==> src/rtl/isa_pkg.sv <==
// Shared ISA definitions for the instruction encoder and the control decoder:
// opcodes, descriptor kinds and instruction field positions.
package isa_pkg;

   localparam logic [5:0] OP_RTYPE = 6'b000000;
   localparam logic [5:0] OP_J     = 6'b000010;
   localparam logic [5:0] OP_ANDI  = 6'b001100;
   localparam logic [5:0] OP_SW    = 6'b101011;
   localparam logic [5:0] OP_LW    = 6'b100011;
   localparam logic [5:0] OP_ADDI  = 6'b001000;
   localparam logic [5:0] OP_BEQ   = 6'b000100;
   localparam logic [5:0] OP_BNE   = 6'b000101;

   typedef enum logic [2:0] {
      KIND_R    = 3'd0,
      KIND_J    = 3'd1,
      KIND_ANDI = 3'd2,
      KIND_SW   = 3'd3,
      KIND_LW   = 3'd4,
      KIND_ADDI = 3'd5,
      KIND_BEQ  = 3'd6,
      KIND_BNE  = 3'd7
   } kind_e;

   localparam int OP_LSB     = 26;
   localparam int RS_LSB     = 21;
   localparam int RT_LSB     = 16;
   localparam int RD_LSB     = 11;
   localparam int SHAMT_LSB  = 6;
   localparam int FUNCT_LSB  = 0;
   localparam int IMM_LSB    = 0;
   localparam int TARGET_LSB = 0;

   // Opcode for the I-type kinds; R-type and j are packed separately.
   function automatic logic [5:0] itype_op(input kind_e kind);
      case (kind)
         KIND_ANDI: itype_op = OP_ANDI;
         KIND_SW:   itype_op = OP_SW;
         KIND_LW:   itype_op = OP_LW;
         KIND_ADDI: itype_op = OP_ADDI;
         KIND_BEQ:  itype_op = OP_BEQ;
         KIND_BNE:  itype_op = OP_BNE;
         default:   itype_op = OP_RTYPE;
      endcase
   endfunction

endpackage

==> src/rtl/instr_encoder_if.sv <==
// Descriptor stream between the program source and the instruction encoder.
interface instr_encoder_if;
   import isa_pkg::*;

   logic        in_valid;
   logic        in_ready;
   kind_e       in_kind;
   logic [4:0]  in_rs;
   logic [4:0]  in_rt;
   logic [4:0]  in_rd;
   logic [4:0]  in_shamt;
   logic [5:0]  in_funct;
   logic [15:0] in_imm;
   logic [25:0] in_target;
   logic        in_last;

   modport master (
      output in_valid, in_kind, in_rs, in_rt, in_rd, in_shamt,
             in_funct, in_imm, in_target, in_last,
      input  in_ready
   );

   modport slave (
      input  in_valid, in_kind, in_rs, in_rt, in_rd, in_shamt,
             in_funct, in_imm, in_target, in_last,
      output in_ready
   );

endinterface

==> src/rtl/instr_pack.sv <==
// Combinational packer: maps a descriptor kind plus its fields to a 32-bit MIPS word.
module instr_pack
   import isa_pkg::*;
(
   input  kind_e       kind,
   input  logic [4:0]  rs,
   input  logic [4:0]  rt,
   input  logic [4:0]  rd,
   input  logic [4:0]  shamt,
   input  logic [5:0]  funct,
   input  logic [15:0] imm,
   input  logic [25:0] target,
   output logic [31:0] word
);

   // Pack by field position; fields a kind does not use never reach the word.
   always_comb begin
      word = 32'd0;
      case (kind)
         KIND_R: word = (32'(OP_RTYPE) << OP_LSB) | (32'(rs) << RS_LSB)
                      | (32'(rt) << RT_LSB) | (32'(rd) << RD_LSB)
                      | (32'(shamt) << SHAMT_LSB) | (32'(funct) << FUNCT_LSB);
         KIND_J: word = (32'(OP_J) << OP_LSB) | (32'(target) << TARGET_LSB);
         KIND_ANDI, KIND_SW, KIND_LW, KIND_ADDI, KIND_BEQ, KIND_BNE:
                 word = (32'(itype_op(kind)) << OP_LSB) | (32'(rs) << RS_LSB)
                      | (32'(rt) << RT_LSB) | (32'(imm) << IMM_LSB);
         default: word = 32'd0;
      endcase
   end

endmodule

==> src/rtl/instr_encoder.sv <==
// Program loader: accepts descriptors, encodes them and writes consecutive
// instruction-memory words until the last descriptor or the memory is full.
module instr_encoder
   import isa_pkg::*;
#(
   parameter int ADDR_W = 8
) (
   input  logic              clk,
   input  logic              rst,
   input  logic              start,
   instr_encoder_if.slave    in_bus,
   output logic              imem_we,
   output logic [ADDR_W-1:0] imem_addr,
   output logic [31:0]       imem_wdata,
   output logic [ADDR_W:0]   count,
   output logic              done,
   output logic              full
);

   typedef enum logic [1:0] {
      ST_IDLE = 2'd0,
      ST_LOAD = 2'd1,
      ST_DONE = 2'd2
   } state_e;

   localparam logic [ADDR_W:0]   DEPTH_C   = {1'b1, {ADDR_W{1'b0}}};
   localparam logic [ADDR_W:0]   CNT_ONE_C = {{ADDR_W{1'b0}}, 1'b1};
   localparam logic [ADDR_W-1:0] PTR_ONE_C = ADDR_W'(1'b1);

   state_e              state_r;
   state_e              state_s;
   logic                in_ready_s;
   logic                accept_s;
   logic                fill_s;
   logic [31:0]         word_s;
   logic [ADDR_W-1:0]   wr_ptr_r;
   logic [ADDR_W:0]     count_r;
   logic                done_r;
   logic                full_r;
   logic                imem_we_r;
   logic [ADDR_W-1:0]   imem_addr_r;
   logic [31:0]         imem_wdata_r;

   instr_pack u_pack (
      .kind   (in_bus.in_kind),
      .rs     (in_bus.in_rs),
      .rt     (in_bus.in_rt),
      .rd     (in_bus.in_rd),
      .shamt  (in_bus.in_shamt),
      .funct  (in_bus.in_funct),
      .imm    (in_bus.in_imm),
      .target (in_bus.in_target),
      .word   (word_s)
   );

   assign accept_s = in_ready_s && in_bus.in_valid;
   // This accept takes the last free word.
   assign fill_s   = (count_r + CNT_ONE_C) == DEPTH_C;

   // State register.
   always_ff @(posedge clk) begin
      if (rst) begin
         state_r <= ST_IDLE;
      end else begin
         state_r <= state_s;
      end
   end

   // Next state and ready; start wins in every state and blocks the beat in its cycle.
   always_comb begin
      state_s    = state_r;
      in_ready_s = 1'b0;
      case (state_r)
         ST_IDLE: begin
            if (start) begin
               state_s = ST_LOAD;
            end else begin
               state_s = ST_IDLE;
            end
         end
         ST_LOAD: begin
            in_ready_s = !full_r && !start;
            if (start) begin
               state_s = ST_LOAD;
            end else if (accept_s && (in_bus.in_last || fill_s)) begin
               state_s = ST_DONE;
            end else begin
               state_s = ST_LOAD;
            end
         end
         ST_DONE: begin
            if (start) begin
               state_s = ST_LOAD;
            end else begin
               state_s = ST_DONE;
            end
         end
         default: begin
            state_s = ST_IDLE;
         end
      endcase
   end

   // Write port, pointer and progress flags, all registered on the accept edge.
   always_ff @(posedge clk) begin
      if (rst) begin
         wr_ptr_r     <= {ADDR_W{1'b0}};
         count_r      <= {(ADDR_W+1){1'b0}};
         done_r       <= 1'b0;
         full_r       <= 1'b0;
         imem_we_r    <= 1'b0;
         imem_addr_r  <= {ADDR_W{1'b0}};
         imem_wdata_r <= 32'd0;
      end else if (start) begin
         wr_ptr_r  <= {ADDR_W{1'b0}};
         count_r   <= {(ADDR_W+1){1'b0}};
         done_r    <= 1'b0;
         full_r    <= 1'b0;
         imem_we_r <= 1'b0;
      end else begin
         imem_we_r <= accept_s;
         if (accept_s) begin
            imem_addr_r  <= wr_ptr_r;
            imem_wdata_r <= word_s;
            wr_ptr_r     <= wr_ptr_r + PTR_ONE_C;
            count_r      <= count_r + CNT_ONE_C;
            done_r       <= in_bus.in_last || fill_s;
            full_r       <= fill_s;
         end else begin
            imem_addr_r  <= imem_addr_r;
            imem_wdata_r <= imem_wdata_r;
         end
      end
   end

   assign in_bus.in_ready = in_ready_s;
   assign imem_we         = imem_we_r;
   assign imem_addr       = imem_addr_r;
   assign imem_wdata      = imem_wdata_r;
   assign count           = count_r;
   assign done            = done_r;
   assign full            = full_r;

endmodule

==> src/flat_wrapper.sv <==
// flat-port wrapper written by rule: the top's interface ports become plain ports
module instr_encoder_flat import isa_pkg::*;
#(
   parameter int ADDR_W = 8
)
  (clk, rst, start, imem_we, imem_addr, imem_wdata, count, done, full, in_bus_in_valid, in_bus_in_kind, in_bus_in_rs, in_bus_in_rt, in_bus_in_rd, in_bus_in_shamt, in_bus_in_funct, in_bus_in_imm, in_bus_in_target, in_bus_in_last, in_bus_in_ready);
  instr_encoder_if in_bus_i ();
  input  logic clk;
  input  logic rst;
  input  logic start;
  output logic imem_we;
  output logic [ADDR_W-1:0] imem_addr;
  output logic [31:0] imem_wdata;
  output logic [ADDR_W:0] count;
  output logic done;
  output logic full;
  input wire logic [$bits(in_bus_i.in_valid)-1:0] in_bus_in_valid;
  input wire logic [$bits(in_bus_i.in_kind)-1:0] in_bus_in_kind;
  input wire logic [$bits(in_bus_i.in_rs)-1:0] in_bus_in_rs;
  input wire logic [$bits(in_bus_i.in_rt)-1:0] in_bus_in_rt;
  input wire logic [$bits(in_bus_i.in_rd)-1:0] in_bus_in_rd;
  input wire logic [$bits(in_bus_i.in_shamt)-1:0] in_bus_in_shamt;
  input wire logic [$bits(in_bus_i.in_funct)-1:0] in_bus_in_funct;
  input wire logic [$bits(in_bus_i.in_imm)-1:0] in_bus_in_imm;
  input wire logic [$bits(in_bus_i.in_target)-1:0] in_bus_in_target;
  input wire logic [$bits(in_bus_i.in_last)-1:0] in_bus_in_last;
  output wire logic [$bits(in_bus_i.in_ready)-1:0] in_bus_in_ready;
  assign in_bus_i.in_valid = in_bus_in_valid;
  assign in_bus_i.in_kind = in_bus_in_kind;
  assign in_bus_i.in_rs = in_bus_in_rs;
  assign in_bus_i.in_rt = in_bus_in_rt;
  assign in_bus_i.in_rd = in_bus_in_rd;
  assign in_bus_i.in_shamt = in_bus_in_shamt;
  assign in_bus_i.in_funct = in_bus_in_funct;
  assign in_bus_i.in_imm = in_bus_in_imm;
  assign in_bus_i.in_target = in_bus_in_target;
  assign in_bus_i.in_last = in_bus_in_last;
  assign in_bus_in_ready = in_bus_i.in_ready;
  instr_encoder #(.ADDR_W(ADDR_W)) u_core (.clk(clk), .rst(rst), .start(start), .in_bus(in_bus_i), .imem_we(imem_we), .imem_addr(imem_addr), .imem_wdata(imem_wdata), .count(count), .done(done), .full(full));
endmodule
==> config.mk <==
export PLATFORM = ihp-sg13g2
export DESIGN_NAME = instr_encoder_flat
export DESIGN_NICKNAME = d
export VERILOG_FILES = /design/src/rtl/isa_pkg.sv /design/src/rtl/instr_encoder_if.sv /design/src/rtl/instr_pack.sv /design/src/rtl/instr_encoder.sv /design/src/flat_wrapper.sv
export SDC_FILE = /design/constraint.sdc
export NUM_CORES = 1
export LEC_CHECK = 0
export BUFFER_PORTS_ARGS = -buffer_cell sg13g2_buf_1
export CORE_ASPECT_RATIO = 1.1
export CORE_UTILIZATION = 33
export DETAILED_ROUTE_END_ITERATION = 12
export PLACE_DENSITY = 0.58
export SYNTH_ARGS = -nofsm -noshare
export SYNTH_HDL_FRONTEND = slang
export SYNTH_SLANG_ARGS = --single-unit
==> constraint.sdc <==
create_clock -name clk -period 1.85 [get_ports clk]
set_clock_uncertainty 0.05 [all_clocks]
set_input_delay 0.555 -clock clk [delete_from_list [all_inputs] [get_ports clk]]
set_output_delay 0.555 -clock clk [all_outputs]
set_load 0.005 [all_outputs]
==> run metrics <==
Total Routing Usage GR=6.45%; first-pass GRT wire length=20500 um; Post-Layout Cell Count=about 570; antenna cells=0; via density per instance=between 5 and 6; CP Data Required Time=1.24 ns; I/O pin cnt=approximately 130; crit-path leading delay family=simple AND/OR/NAND/NOR gates; CTS buffer count=17; Synth top area share=approximately half; register area share after synthesis=approximately half; clock-pin slew on the worst setup and hold paths=approximately 0.030 ns; clock network latency to the later pin of the worst-skew pair=between 0.3 and 0.4 ns; Min-Delay Startpoint=u_core.imem_wdata[5]$_SDFFE_PP0P_; failing checks=max-fanout violations; Worst Hold Path EP=u_core.imem_wdata[5]$_SDFFE_PP0P_; Detail Route Antenna Nets=0; Final Setup Violations=0; routed len/inst=22.7 um; final setup TNS=0 ns; vias in the first global route=3160; maximum clock path buffer count=2; PwrDens=~400 mW/mm2; Die Y=about 170 um; Hold Path Class=reg -> reg; post-route cell area=between 0.007 and 0.008 mm2; flip-flop and latch count after synthesis=61; DP HPWL=roughly 11000 um; post-synthesis cell count=354; Worst Tran Pin Value=~0.23 ns; Synth Cell Area=between 0.005 and 0.006 mm2; Pre-Repair DR Iteration Count=4; Yosys warnings=1; Reg2Reg Depth=5; cts repair resizes=0; CTS Sinks=between 60 and 70; Final Hold Vio Count=0; via count=just under 3000; TritonCTS clock tree=done; final WL=between 10000 and 15000 um; R2R Path End=u_core.state_r[0]$_SDFF_PP0_; worst vdd ir=about 8300 uV; Final period util=between 80% and 90%; Tmin final=~1.5 ns; top cells by area, synth=dfrbpq_1 51%, a21oi_1 7.8%, o21ai_1 5.1%, mux2_1 5.0%, nor2_1 3.7%; fin. max-slew vios=0; Crit. End Element=output pin; max-fanout violation count=1; routed wl Metal4=about 270 um; leakage dissipation=roughly 620 nW; Yosys top cell by area=dfrbpq_1; # Taps=0; biggest cell delay along the critical path=about 0.15 ns; initial antenna violation count=0; crit path cell chain=buf_1 -> or2_1 -> nor2_1 -> buf_1; Max-slew headroom=roughly nine tenths; Port Buf Inserts=127; Fillers=1108; drt initial violations=around 140; Worst R2R Start=u_core.state_r[0]$_SDFF_PP0_; Yosys cell types=31; CP Launch Type=input pin; DRC viols=0; Die ar.=roughly 0.028 mm2; Synth-to-Final Area Change=31.6%; CP Max Fanout=4; Metal3 Wirelength=around 5500 um; Crit path buffers/inverters=2; DP Area=approximately 0.0073 mm2; data arrival time of the critical path=about 0.94 ns; effective utilization at floorplan=33.9%; Setup Buffers After CTS=0; ratio of cells with drive above 1 in the final layout=4.36%; Metal2 WL=slightly above 7000 um; Sequential Area=0.00299 mm2; status=complete, but fails checks; Avg Synthesized Cell Area=16.4 um2; clk root buf=buf_4; Hold Path Depth=2; setup slack after layout=roughly 0.31 ns; DIE WIDTH=~160 um; Reg2Reg Setup Slack=around 0.57 ns; Placed Instances=between 500 and 600; RSZ-0062 raised after global routing=no; fmax=about 650 MHz; nets@finish=649; ys flop type=dfrbpq_1; crit path kind=in -> out; cell mode on critical path=buf_1; largest net degree at the start of global routing=17; CTS H-tree depth=4; CTS hold repair buffers=0; FP Rows=36; Core Region=about 0.017 mm2; Max-Cap Viols=0; gr ovfl total=0; footprint of the multi-input gates=0.00252 mm2; Worst path slowest cell=or2_1; Setup WS pre-CTS=between 0.15 and 0.2 ns; Placer Congestion=between 0.5 and 0.6
-- worst max path at each step --
stage | start | endpoint | slack, ns | cells after the start
5_1_grt | start | in_bus_in_ready | 0.25 | 4
3_3_place_gp | in_bus_in_valid | u_core.state_r[0]$_SDFF_PP0_ | 0.19 | 6
2_1_floorplan | start | in_bus_in_ready | 0.31 | 4
6_report | start | in_bus_in_ready | 0.31 | 4
3_5_place_dp | in_bus_in_valid | u_core.state_r[0]$_SDFF_PP0_ | 0.17 | 6
4_1_cts | start | in_bus_in_ready | 0.30 | 4
-- per-layer routing --
metal / vias up / part of all wire (%) / global-route usage [%]
Metal5: - / 0 / 0
Metal3: 41 / 42 / 9.98
Metal1: 1642 / - / -
Metal4: 0 / 2.0 / 0
Metal2: 1228 / 56 / 16.5
-- synthesized netlist by cell type, drive strengths merged, types with 2 or more instances --
cell type / count
dfrbpq: 61
a21oi: 50
o21ai: 33
nor2: 31
buf: 27
nand2: 27
nand3: 20
mux2: 16
nor2b: 16
xnor2: 15
nor3: 12
inv: 11
and3: 10
nor4: 7
nand2b: 5
nand3b: 3
nand4: 2
or2: 2
-- tightest hold or removal path, stage by stage, from the launching register on --
cell      delay, ns
dfrbpq_1       0.17
nand3_1        0.04
o21ai_1        0.04
-- cells in the final DEF, fill, tap and decap left out --
cell / synthesis / final
nor2_1: 30 / 30
nand2_2: 1 / 1
nand4_1: 2 / 2
buf_2: 12 / 2
nand2b_1: 5 / 5
inv_2: 1 / 1
and3_1: 10 / 10
a221oi_1: 1 / 1
mux2_1: 16 / 16
inv_1: 10 / 13
or3_1: 1 / 1
dfrbpq_1: 61 / 61
buf_4: 1 / 2
tielo: 1 / 1
xnor2_1: 15 / 15
nor4_1: 6 / 6
buf_1: 13 / 163
nand2_1: 26 / 26
o21ai_1: 33 / 33
or4_1: 1 / 1
nor3_1: 12 / 12
a21oi_1: 50 / 50
tiehi: 1 / 61
buf_8: 1 / 17
nor2b_1: 16 / 16
a21o_1: 1 / 1
nor2_2: 1 / 1
nor4_2: 1 / 1
or2_1: 2 / 2
nand3b_1: 3 / 3
nand3_1: 20 / 20
-- metrics by stage --
stage	power (W)	utilization (%)	hold slack [ns]
final	0.00307	44.6	0.234
after global routing	0.00320	44.6	0.257
after CTS	0.00310	44.6	0.238
after detailed placement	0.00207	42.2	0.229
after global placement	0.00206	42.2	0.226
after floorplan	0.00198	-	0.224
-- flip-flops by register name, summed over array words and instances (netlist names) --
register	cells
u_core.state_r	2
u_core.imem_wdata	31
u_core.count	9
u_core.full	1
u_core.done	1
u_core.imem_we	1
u_core.wr_ptr_r	8
u_core.imem_addr	8
-- where the power goes --
| part | total [W] | switching (W) | internal [W] |
|---|---|---|---|
| registers | 0.00183 | 0.0000105 | 0.00182 |
| logic | 0.000213 | 0.000119 | 0.0000945 |
| clock network | 0.00102 | 0.000369 | 0.000655 |
| total | 0.00307 | 0.000498 | 0.00257 |
-- layout make-up --
cell class / count / share of cell area (%)
clock inverters: 3 / 0.213
tie cells: 62 / 5.87
inverters: 11 / 0.805
flip-flops and latches: 61 / 39.0
repair buffers: 167 / 16.2
clock buffers: 17 / 5.11
multi-input cells: 253 / 32.8
-- logic make-up after synthesis --
logic type | share of synthesized area [%]
AND/OR/NAND/NOR | 21.1
XOR/XNOR | 3.74
buffers and inverters | 5.20
other | 0.249
AO/OA/AOI/OAI | 13.4
flip-flops | 51.3
multiplexers | 4.99
No activity file was read; power rests on OpenSTA's default activity.
